===== config.mk =====
export PLATFORM = asap7
export DESIGN_NAME = mem_dump_reader_flat
export DESIGN_NICKNAME = d
export VERILOG_FILES = /design/src/rtl/mem_dump_reader_if.sv /design/src/rtl/mem_dump_reader.sv /design/src/flat_wrapper.sv
export SDC_FILE = /design/constraint.sdc
export NUM_CORES = 1
export LEC_CHECK = 0
export BUFFER_PORTS_ARGS = -buffer_cell BUFx4_ASAP7_75t_R
export CORE_UTILIZATION = 45
export CORNER = TC
export CTS_BUF_LIST = BUFx8_ASAP7_75t_R BUFx16f_ASAP7_75t_R
export CTS_CLUSTER_DIAMETER = 5
export DETAILED_ROUTE_END_ITERATION = 8
export HOLD_SLACK_MARGIN = 2.0
export PLACE_DENSITY_LB_ADDON = 0.05
export SLEW_MARGIN = 20
export SYNTH_ARGS = -nofsm -noshare
export SYNTH_HDL_FRONTEND = slang
export SYNTH_SLANG_ARGS = --single-unit

===== constraint.sdc =====
# times in ps, capacitances in fF
create_clock -name i_clock -period 456 [get_ports i_clock]
set_clock_uncertainty 5 [all_clocks]
set_input_delay 68.4 -clock i_clock [delete_from_list [all_inputs] [get_ports i_clock]]
set_output_delay 68.4 -clock i_clock [all_outputs]
set_load 0.5 [all_outputs]

===== src/rtl/mem_dump_reader_if.sv =====
// Memory read port and byte-stream signals shared by the dump reader and its
// memory/UART neighbours; master is the reader side.
interface mem_dump_reader_if #(
    parameter int DATA_WIDTH = 32
);
    logic [DATA_WIDTH-1:0] i_mem_data;
    logic                  i_tx_ready;
    logic [DATA_WIDTH-1:0] o_mem_address;
    logic                  o_mem_read;
    logic [1:0]            o_mem_size;
    logic                  o_mem_signed;
    logic [7:0]            o_tx_data;
    logic                  o_tx_valid;

    modport master (
        input  i_mem_data, i_tx_ready,
        output o_mem_address, o_mem_read, o_mem_size, o_mem_signed, o_tx_data, o_tx_valid
    );

    modport slave (
        output i_mem_data, i_tx_ready,
        input  o_mem_address, o_mem_read, o_mem_size, o_mem_signed, o_tx_data, o_tx_valid
    );
endinterface


===== src/rtl/mem_dump_reader.sv =====
// Walks data memory from address 0 and streams each word MSB-first as bytes
// to the debug UART transmitter.
//
// state   | meaning
// IDLE    | waiting for i_start
// ADDR    | word address driven, read strobe high
// CAPTURE | read held, memory data loaded into the shift register
// SEND    | presenting bytes on the tx stream, stalls on !i_tx_ready
// DONE    | one-cycle completion pulse
module mem_dump_reader #(
    parameter int         DATA_WIDTH = 32,
    parameter int         NUM_WORDS  = 32,
    parameter logic [1:0] SIZE_WORD  = 2'b11
) (
    input  logic                      i_clock,
    input  logic                      i_reset,
    input  logic                      i_start,
    mem_dump_reader_if.master         bus,
    output logic                      o_busy,
    output logic                      o_done
);
    localparam int IDX_W = $clog2(NUM_WORDS) + 1;
    localparam logic [IDX_W-1:0] LAST_IDX = IDX_W'(NUM_WORDS - 1);

    typedef enum logic [2:0] {
        S_IDLE    = 3'd0,
        S_ADDR    = 3'd1,
        S_CAPTURE = 3'd2,
        S_SEND    = 3'd3,
        S_DONE    = 3'd4
    } state_t;

    state_t                state_q, state_d;
    logic [IDX_W-1:0]      word_idx_q, word_idx_d;
    logic [1:0]            byte_cnt_q, byte_cnt_d;
    logic [DATA_WIDTH-1:0] shift_q, shift_d;

    always_ff @(posedge i_clock) begin
        if (i_reset) begin
            state_q    <= S_IDLE;
            word_idx_q <= '0;
            byte_cnt_q <= '0;
            shift_q    <= '0;
        end else begin
            state_q    <= state_d;
            word_idx_q <= word_idx_d;
            byte_cnt_q <= byte_cnt_d;
            shift_q    <= shift_d;
        end
    end

    always_comb begin
        state_d    = state_q;
        word_idx_d = word_idx_q;
        byte_cnt_d = byte_cnt_q;
        shift_d    = shift_q;
        case (state_q)
            S_IDLE: begin
                if (i_start) begin
                    state_d    = S_ADDR;
                    word_idx_d = '0;
                end
            end
            S_ADDR: state_d = S_CAPTURE;
            S_CAPTURE: begin
                shift_d    = bus.i_mem_data;
                byte_cnt_d = '0;
                state_d    = S_SEND;
            end
            S_SEND: begin
                // Nothing advances until the sink takes the current byte.
                if (bus.i_tx_ready) begin
                    shift_d = shift_q << 8;
                    if (byte_cnt_q == 2'd3) begin
                        if (word_idx_q == LAST_IDX) begin
                            state_d = S_DONE;
                        end else begin
                            word_idx_d = word_idx_q + 1'b1;
                            state_d    = S_ADDR;
                        end
                    end else begin
                        byte_cnt_d = byte_cnt_q + 2'd1;
                    end
                end
            end
            S_DONE: begin
                word_idx_d = '0;
                state_d    = S_IDLE;
            end
            default: state_d = S_IDLE;
        endcase
    end

    always_comb begin
        bus.o_mem_address = DATA_WIDTH'(word_idx_q) << 2;
        bus.o_mem_size    = SIZE_WORD;
        bus.o_mem_signed  = 1'b0;
        bus.o_mem_read    = (state_q == S_ADDR) || (state_q == S_CAPTURE);
        bus.o_tx_valid    = (state_q == S_SEND);
        bus.o_tx_data     = (state_q == S_SEND) ? shift_q[DATA_WIDTH-1 -: 8] : 8'h00;
        o_busy            = (state_q != S_IDLE);
        o_done            = (state_q == S_DONE);
    end
endmodule


===== src/flat_wrapper.sv =====
// flat-port wrapper written by rule: the top's interface ports become plain ports
module mem_dump_reader_flat 
#(
    parameter int         DATA_WIDTH = 32,
    parameter int         NUM_WORDS  = 32,
    parameter logic [1:0] SIZE_WORD  = 2'b11
)
  (i_clock, i_reset, i_start, o_busy, o_done, bus_i_mem_data, bus_i_tx_ready, bus_o_mem_address, bus_o_mem_read, bus_o_mem_size, bus_o_mem_signed, bus_o_tx_data, bus_o_tx_valid);
  mem_dump_reader_if #(.DATA_WIDTH(DATA_WIDTH)) bus_i ();
  input  logic i_clock;
  input  logic i_reset;
  input  logic i_start;
  output logic o_busy;
  output logic o_done;
  input wire logic [$bits(bus_i.i_mem_data)-1:0] bus_i_mem_data;
  input wire logic [$bits(bus_i.i_tx_ready)-1:0] bus_i_tx_ready;
  output wire logic [$bits(bus_i.o_mem_address)-1:0] bus_o_mem_address;
  output wire logic [$bits(bus_i.o_mem_read)-1:0] bus_o_mem_read;
  output wire logic [$bits(bus_i.o_mem_size)-1:0] bus_o_mem_size;
  output wire logic [$bits(bus_i.o_mem_signed)-1:0] bus_o_mem_signed;
  output wire logic [$bits(bus_i.o_tx_data)-1:0] bus_o_tx_data;
  output wire logic [$bits(bus_i.o_tx_valid)-1:0] bus_o_tx_valid;
  assign bus_i.i_mem_data = bus_i_mem_data;
  assign bus_i.i_tx_ready = bus_i_tx_ready;
  assign bus_o_mem_address = bus_i.o_mem_address;
  assign bus_o_mem_read = bus_i.o_mem_read;
  assign bus_o_mem_size = bus_i.o_mem_size;
  assign bus_o_mem_signed = bus_i.o_mem_signed;
  assign bus_o_tx_data = bus_i.o_tx_data;
  assign bus_o_tx_valid = bus_i.o_tx_valid;
  mem_dump_reader #(.DATA_WIDTH(DATA_WIDTH), .NUM_WORDS(NUM_WORDS), .SIZE_WORD(SIZE_WORD)) u_core (.i_clock(i_clock), .i_reset(i_reset), .i_start(i_start), .bus(bus_i), .o_busy(o_busy), .o_done(o_done));
endmodule

==> impl_results.md, run 1 <==
* Status: finished, final reports clean
* Area of the multi-input gates at 17.4 µm²
* Setup crit end kind: output port
* Hold_sp: u_core.shift_q[14]
* Area leader, netlist: DFFHQNx1
* Data required, critical path at 383 ps
* Postcts setup bufs at 0
* Crit start category: flop
* CTS root buffer: BUFx8
* Final Hold Viols at 0
* PostCTS Resize Cnt at 0
* Most frequently used flop master after synthesis: DFFHQNx1
* Grt total ovfl at 0
* Sequential-to-total area share from yosys stat at 36.3%
* TNS Setup at 0 ps
* Clk Latency, worst-skew pair at 48 ps
* First-pass GRT wire length at 1030 µm
* H-tree Lvls at 2
* CP Data Arrival Time at 297 ps
* Ys async rst share at 0%
* Register area at 12.5 µm²
* RD Place Congestion at 0.540
* Clock sinks at 43
* N_diodes at 0
* Die Wd at 10.8 µm
* Worst Reg-to-Reg Cells at 6
* Register bit total from synthesis at 43
* Share of cells above drive strength 1 at 38.1%
* Post-Syn Area at 34.6 µm²
* Fmax at 2.70 GHz
* Synth top cells by count: 43 x DFFHQNx1, 41 x BUFx2, 30 x NAND2x1
* Antenna-violating nets left at 0
* Worst r2r src: u_core.state_q[2]
* Slew at the pin closest to its max-slew limit at 124 ps
* Tot GR Track Use at 6.96%
* Setup-failing EPs final at 0
* RSZ-0062 raised after global routing: no
* Worst Hold Class: reg2reg
* FP Rows at 32
* Yosys top cell area share at 36.3%
* MaxCap Viol Count at 0
* Initial DRC Count at 71
* Die Height at 10.8 µm
* P&R area growth vs syn at 18.6%
* Die ar. at 116 µm²
* Fin crit period at 370 ps
* Crit path kind: reg2out
* Detailed placement HPWL at 467 µm
* Synth Warn # at 1
* Synth cell types at 28
* PD cells at 6950 nW/µm²
* Core Box Area at 75.1 µm²
* Syn avg cell area at 0.129 µm²
* R2R setup slack at 121 ps
* I/O Buffers at 53
* # fillers at 420
* Initial Util at 46.0%
* Final WL at 634 µm
* Net count, final at 349
* Leakage power figure at 35.8 nW
* CTS Buffer Depth at 2
* Largest net degree at the start of global routing at 34
* Worst vdd ir at 2.25 mV
* Reg clk slew, reported paths at 16 ps
* Final worst path period share at 81.1%
* Most common cell in the netlist: DFFHQNx1
* Post-layout util at 54.6%
* Worst Hold Depth at 1
* Cells after synthesis at 269
* Vias in the first global route at 2353
* FF-to-FF End: u_core.word_idx_q[1]
* Drt drc at 0
* Detailed Routing Iterations Pass 1 at 4
* CTS buffer count at 5
* Synth top area cells: DFFHQNx1 36%, AOI211x1 12%, OA211x2 9.4%
* Count of pins over their slew limit at 0
* Hold Buf Count CTS at 0
* Critical Path Source: u_core.state_q[2]
* Placed cells at 370
* Wire per inst at 1.69 µm
* CTS tree: built
* Crit-path max FO at 27
* IO Pins at 83
* Non-Filler Instances at 376
* DR vias/cell at 6.16
* Slew margin rel. at 61.1%
* Via Count at 2316
* Hold Crit Endpoint: u_core.shift_q[14]
cell families after synthesis:
family                 synth area share, %
buffers and inverters                 13.1
other                                0.253
AND/OR/NAND/NOR                       19.7
XOR/XNOR                             0.464
flip-flops                            36.3
AO/OA/AOI/OAI                         30.2
final cells by class:
cell class	instances	area share [%]
Clock buffer	6	2.92
Inverter	22	2.42
Multi-Input combinational cell	156	42.5
Sequential cell	43	30.6
Tap cell	64	4.55
Tie cell	29	3.09
Timing Repair Buffer	56	14.0
power breakdown:
group / internal, mW / switching, mW
Sequential: 0.129 / 0.00762
Combinational: 0.0313 / 0.0285
Clock: 0.0523 / 0.0358
Total: 0.213 / 0.0719
per-stage QoR:
stage               instance area [µm²]  hold WS [ps]  power [mW]  worst slack (ps)
global route                       41.0          54.6       0.294              74.0
detailed placement                 39.8          52.1       0.201               123
floorplan                          35.8          50.4       0.191               188
finish                             41.0          52.5       0.285              86.0
CTS                                41.0          52.9       0.287              86.8
global placement                   39.8          52.2       0.201               130
flip-flops by register name (all words and copies together), names as in the netlist:
| signal | count |
|---|---|
| u_core.shift_q | 32 |
| u_core.word_idx_q | 6 |
| u_core.state_q | 3 |
| u_core.byte_cnt_q | 2 |
layout by cell type, fill, tap and decap left out:
cell,Yosys,final
AND4x1,1,1
OR4x1,1,1
OR2x2,5,5
OA211x2,28,28
OR3x2,1,1
INVx1,20,20
AO21x1,7,7
INVx2,2,2
BUFx16f,0,1
AOI211x1,24,24
TIEHIx1,1,2
BUFx4,0,53
DFFHQNx1,43,43
OAI22x1,3,3
NAND2x1,30,30
BUFx3,3,2
AND2x2,16,16
OA21x2,4,4
OR3x1,8,8
OR5x1,1,1
XOR2x2,1,1
AOI21x1,1,1
TIELOx1,1,27
AO22x1,8,8
BUFx6f,2,1
BUFx8,0,5
OAI21x1,1,1
AO32x1,2,2
AND3x1,3,3
NOR2x1,11,11
critical path: stages (launching register included):
cell	delay, ps
DFFHQNx1	74
INVx2	18
OR3x2	78
INVx2	39
BUFx4	35
per-layer routing:
layer  share of wire [%]  routed length, µm  track usage (%)  vias to the layer above
M1                     -                  -                -                      957
M2                    39                249             15.2                     1197
M3                    44                277             12.7                      124
M4                    12                 77             4.09                       38
M5                   4.6                 29             2.35                        0
M6                     0                  0                0                        0
M7                     0                  0                0                        -
worst max path at each step:
stage	slack, ps	cells past startpoint	end
after floorplan	188	5	bus_o_tx_data[0]
after global placement	130	6	u_core.word_idx_q[3]
after detailed placement	123	6	u_core.word_idx_q[1]
after CTS	87	4	bus_o_tx_valid
after global routing	74	4	bus_o_tx_valid
final	86	4	bus_o_tx_valid
(Power assumes the default switching activity.)
==> run 2, diff against run 1 <==
clock period = 320 ps   (was 456 ps; I/O delays follow)
==> run 2 against run 1 <==
Register-to-register slack got worse by 68 ps. Flip-flop and latch count is the same. Final cell count grew 2.1%. Critical path depth did not move. Clock power rose by 48%. Highest routed layer unchanged. First-iteration DRC count decreased by 24%. Die area is the same. Hold slack worse by 21 ps. Global-route usage down 0.33 points.
==> impl_results.md, run 2 (synthesis results as in run 1) <==
* Status: finished, final reports clean
* Count of pins over their slew limit at 0 (unchanged)
* Register area at 12.5 µm² (unchanged)
* Drt drc at 0 (unchanged)
* TNS Setup at 0 ps (unchanged)
* Share of cells above drive strength 1 at 39.4% (+1.2 points)
* FP Rows at 32 (unchanged)
* Pre-CTS setup slack at 40.1 ps (-82.5 ps)
* M4 wire len at 77 µm (unchanged)
* Max reg flops at 32 (unchanged)
* Die ar. at 116 µm² (unchanged)
* CP bufs+invs at 2 (-1)
* Cell count along the critical path at 4 (unchanged)
* Data required, critical path at 267 ps (-116 ps)
* First-pass GRT wire length at 980 µm (-5.2%)
* Via Count at 2331 (+0.65%)
* Clock sinks at 43 (unchanged)
* CP cell instances: OR3x2 -> BUFx10 -> NOR2x1 -> BUFx4
* Post-DP Area at 40.0 µm² (+0.59%)
* Most frequent cells in the layout: 53 x BUFx4, 43 x DFFHQNx1, 30 x NAND2x1
* H-tree Lvls at 2 (unchanged)
* Vias in the first global route at 2273 (-3.4%)
* P&R area growth vs syn at 20.8%
* CTS tree: built
* Crit-path slowest cell: DFFHQNx1
* Setup crit end kind: output port
* Hold Buf Count CTS at 0 (unchanged)
* Crit start category: flop
* N_diodes at 0 (unchanged)
* Slew margin rel. at 72.8% (+12 points)
* PD cells at 9880 nW/µm² (+42%)
* Setup-failing EPs final at 0 (unchanged)
* Tot GR Track Use at 6.63% (-0.33 points)
* Fin crit period at 306 ps
* Worst vdd ir at 2.58 mV (+15%)
* CTS buffer count at 5 (unchanged)
* # fillers at 420 (unchanged)
* Detailed Routing Iterations Pass 1 at 2 (-2)
* Leakage power figure at 37.2 nW (+4.1%)
* Initial DRC Count at 54 (-24%)
* Most common cell after layout, fill and taps aside: BUFx4
* RD Place Congestion at 0.526 (-2.7%)
* Placed cells at 372 (+0.54%)
* Worst Reg-to-Reg Cells at 6 (unchanged)
* Largest Register: u_core.shift_q
* Antenna-violating nets left at 0 (unchanged)
* Detailed placement HPWL at 455 µm (-2.5%)
* CTS root buffer: BUFx8
* CP max stage delay at 69 ps (-9 ps)
* Final WL at 608 µm (-4.1%)
* Worst Hold Class: in2reg
* RSZ-0062 raised after global routing: no
* Largest regs: u_core.shift_q (32), u_core.word_idx_q (6), u_core.state_q (3)
* M2 Wirelength at 241 µm (-3.2%)
* Clk Latency, worst-skew pair at 48 ps (about the same)
* Crit-path max FO at 34 (+26%)
* Reg clk slew, reported paths at 17 ps (about the same)
* Final worst path period share at 95.7%
* Largest net degree at the start of global routing at 35 (+2.9%)
* I/O Buffers at 53 (unchanged)
* Final Hold Viols at 0 (unchanged)
* Slew at the pin closest to its max-slew limit at 87.1 ps (-37.4 ps)
* CP Data Arrival Time at 253 ps (-43 ps)
* M3 WL post-DR at 259 µm (-6.5%)
* Worst path top cell family by delay: flip-flops
* CTS Buffer Depth at 2 (unchanged)
* Non-Filler Instances at 384 (+2.1%)
* Core Box Area at 75.1 µm² (unchanged)
* Area of the multi-input gates at 17.4 µm² (unchanged)
* Initial Util at 46.0% (unchanged)
* DR vias/cell at 6.07 (-1.4%)
* Worst Hold Depth at 2 (+1)
* Wire per inst at 1.58 µm (-6.1%)
* Post-route setup slack at 13.8 ps (-72.2 ps)
* Fmax at 3.27 GHz
* Grt total ovfl at 0 (unchanged)
* Die Wd at 10.8 µm (unchanged)
* Crit path kind: reg2out
* MaxCap Viol Count at 0 (unchanged)
* IO Pins at 83 (unchanged)
* Die Height at 10.8 µm (unchanged)
* Design area at 41.7 µm² (+1.8%)
* Net count, final at 355 (+1.7%)
* Post-layout util at 55.6% (+0.99 points)
-- run 2: layer usage --
metal  GRT usage [%]  part of all wire, %  vias up
M1                 -                    -      971
M4              3.84                   13       37
M2              14.8                   40     1208
M6                 0                    0        0
M5              2.83                  4.9        0
M7                 0                    0        -
M3              11.4                   43      115
-- run 2: final cells by class --
class | instances | area share (%)
Clock buffer | 6 | 2.86
Inverter | 22 | 2.38
Sequential cell | 43 | 30.0
Tie cell | 29 | 3.04
Timing Repair Buffer | 62 | 15.3
Tap cell | 64 | 4.47
Clock inverter | 2 | 0.244
Multi-Input combinational cell | 156 | 41.7
-- run 2: final timing paths --
path | from | slack (ps) | endpoint
hold reg to reg | u_core.shift_q[20] | 52 | u_core.shift_q[20]
setup / recovery | u_core.state_q[1] | 14 | bus_o_tx_data[7]
setup reg to reg | u_core.state_q[1] | 54 | u_core.word_idx_q[5]
hold / removal | i_reset | 31 | u_core.word_idx_q[2]
-- run 2: timing repair --
| item | CTS | global route |
|---|---|---|
| gates resized for setup | 1 | 0 |
| endpoints found under the setup margin | 8 | 8 |
| pin swaps | 0 | 1 |
| setup buffers | 1 | 3 |
-- run 2: where the power goes --
part | internal [mW] | switching (mW) | leakage (nW) | total, mW
clock network | 0.0758 | 0.0543 | 1.78 | 0.130
registers | 0.184 | 0.00972 | 9.52 | 0.194
logic | 0.0469 | 0.0415 | 25.9 | 0.0884
-- run 2: through the flow --
stage	hold WS, ps	power (mW)
3_3_place_gp	52.1	0.287
6_report	31.5	0.412
5_1_grt	32.0	0.425
3_5_place_dp	51.8	0.287
4_1_cts	31.0	0.414
2_1_floorplan	50.4	0.272
==> run 3, diff against run 2 <==
CORE_UTILIZATION = 30   (was 45)
==> run 3 against run 2 <==
Combinational power grew 1%. Clock-buffer cell count rose by 1. Clock power is 12% higher. Sequential share of layout area shrank 0.48 points. Non-clock buffer count is 1 higher. Critical path type unchanged.
==> impl_results.md, run 3 (synthesis results as in run 1) <==
* Leakage power figure at 37.8 nW (+1.4%)
* Fmax at 3.23 GHz (-1.1%)
* TNS Setup at 0 ps (unchanged)
* Net count, final at 356 (+0.28%)
* Postcts setup bufs at 0 (-1)
* Count of pins over their slew limit at 0 (unchanged)
* Drt drc at 0 (unchanged)
* Crit start category: flop
* Crit-path max FO at 13 (-62%)
* # fillers at 603 (+44%)
* IO Pins at 83 (unchanged)
* Initial Util at 30.7% (-15 points)
* Largest regs: u_core.shift_q (32), u_core.word_idx_q (6), u_core.state_q (3)
* CTS root buffer: BUFx8
* CTS Buffer Depth at 2 (unchanged)
* P&R area growth vs syn at 22.7%
* WHS at 16.9 ps (-14.6 ps)
* Switching Share at 26.1% (+0.51 points)
* Tot GR Track Use at 5.45% (-1.2 points)
* M4 Usage GRT at 1.98% (-1.9 points)
* N_diodes at 0 (unchanged)
* M2 Use GR at 12.7% (-2.1 points)
* DR vias/cell at 5.92 (-2.4%)
* Grt total ovfl at 0 (unchanged)
* Most common cell after layout, fill and taps aside: BUFx4
* Share of cells above drive strength 1 at 39.9% (+0.50 points)
* Clock power share at 34.1% (+2.5 points)
* Detailed Routing Iterations Pass 1 at 3 (+1)
* CTS buffer count at 5 (unchanged)
* GR peak layer: M2
* Largest net degree at the start of global routing at 33 (-5.7%)
* Wire per inst at 1.81 µm (+14%)
* Hold_sp: i_reset
* Pre-CTS setup slack at 55.1 ps (+15.0 ps)
* I/O Buffers at 53 (unchanged)
* Die Height at 12.7 µm (+18%)
* CP Data Arrival Time at 257 ps (+3 ps)
* Via Count at 2363 (+1.4%)
* Fin crit period at 310 ps (+3.35 ps)
* Status: finished, final reports clean
* Max reg flops at 32 (unchanged)
* Final WL at 723 µm (+19%)
* CTS tree: built
* Worst r2r src: u_core.state_q[1]
* Reg clk slew, reported paths at 17 ps (about the same)
* First-pass GRT wire length at 1140 µm (+16%)
* Worst Hold Class: in2reg
* Post-route setup slack at 10.4 ps (-3.35 ps)
* Largest Register: u_core.shift_q
* RD Place Congestion at 0.506 (-3.8%)
* Hold Buf Count CTS at 0 (unchanged)
* H-tree Lvls at 2 (unchanged)
* Final worst path period share at 96.7% (+1.0 points)
* Initial DRC Count at 47 (-13%)
* Crit path kind: reg2out
* Slew at the pin closest to its max-slew limit at 93.6 ps (+6.51 ps)
* PostCTS Resize Cnt at 0 (-1)
* R2R setup slack at 37 ps (-17 ps)
* Slew margin rel. at 70.8% (-2.0 points)
* PD cells at 10100 nW/µm² (+2.5%)
* Clk Latency, worst-skew pair at 49 ps (about the same)
* Sw Pwr at 0.112 mW (+6.2%)
* Final Hold Viols at 0 (unchanged)
* FP Rows at 39 (+22%)
* Vias in the first global route at 2309 (+1.6%)
* Detailed placement HPWL at 527 µm (+16%)
* Setup crit end kind: output port
* Logic pwr share at 20.8% (-0.6 points)
* Setup-failing EPs final at 0 (unchanged)
* Die ar. at 162 µm² (+40%)
* Core Box Area at 113 µm² (+50%)
* Most frequent cells in the layout: 53 x BUFx4, 43 x DFFHQNx1, 30 x NAND2x1
* Critical Path Source: u_core.state_q[1]
* Clock sinks at 43 (unchanged)
* Antenna-violating nets left at 0 (unchanged)
* Data required, critical path at 267 ps (about the same)
* Die Wd at 12.7 µm (+18%)
* Power Total at 0.430 mW (+4.1%)
* Post-layout util at 37.7% (-18 points)
* Seq pwr share at 45.1% (-1.9 points)
* MaxCap Viol Count at 0 (unchanged)
* RSZ-0062 raised after global routing: no
* M3 Use GR at 10.1% (-1.3 points)
* Int Power at 0.317 mW (+3.4%)
* Worst vdd ir at 2.47 mV (-4.2%)
-- run 3: changes by cell type in the layout (fill, tap and decap cells not counted) --
| cell | change |
|---|---|
| BUFx10 | -1 |
| INVx5 | +1 |
| BUFx8 | +1 |
| INVx1 | -1 |
| BUFx6f | +2 |
| INVx2 | -1 |
-- run 3: per-stage QoR --
step / cells / cell area [µm²]
final: 399 / 42.4
after CTS: 397 / 42.2
after global placement: 389 / 40.8
after floorplan: 296 / 35.8
after global routing: 399 / 42.4
after detailed placement: 389 / 40.8
-- run 3: path summary, 6_finish.rpt --
path	to	depth (start not counted)
max	bus_o_tx_data[4]	4
min	u_core.word_idx_q[2]	2
max reg2reg	u_core.word_idx_q[5]	6
min reg2reg	u_core.shift_q[9]	1
-- run 3: worst max-delay path: stages, from the launching register on --
cell      delay, ps
DFFHQNx1         69
OR3x2            62
BUFx3            37
NOR2x1           12
BUFx4            24
-- run 3: power groups by stage --
stage | clock network (mW) | logic [mW] | registers (mW)
4_1_cts | 0.149 | 0.0900 | 0.194
2_1_floorplan | 0 | 0.0733 | 0.198
5_1_grt | 0.154 | 0.0953 | 0.194
3_5_place_dp | 0 | 0.0897 | 0.200
3_3_place_gp | 0 | 0.0898 | 0.200
6_report | 0.146 | 0.0895 | 0.194
-- run 3: layout make-up --
cell class                      count  area [µm²]  area share (%)
Multi-Input combinational cell    156        17.4            41.0
Clock inverter                      1       0.102           0.241
Timing Repair Buffer               63        6.46            15.2
Tap cell                           78        2.27            5.36
Sequential cell                    43        12.5            29.6
Clock buffer                        7        1.37            3.23
Tie cell                           29        1.27            2.99
Inverter                           22       0.991            2.34
-- run 3: layer usage --
metal | wire length, µm | share of wire, %
M7 | 0 | 0
M2 | 316 | 44
M6 | 0 | 0
M4 | 56 | 7.7
M3 | 319 | 44
M5 | 31 | 4.3
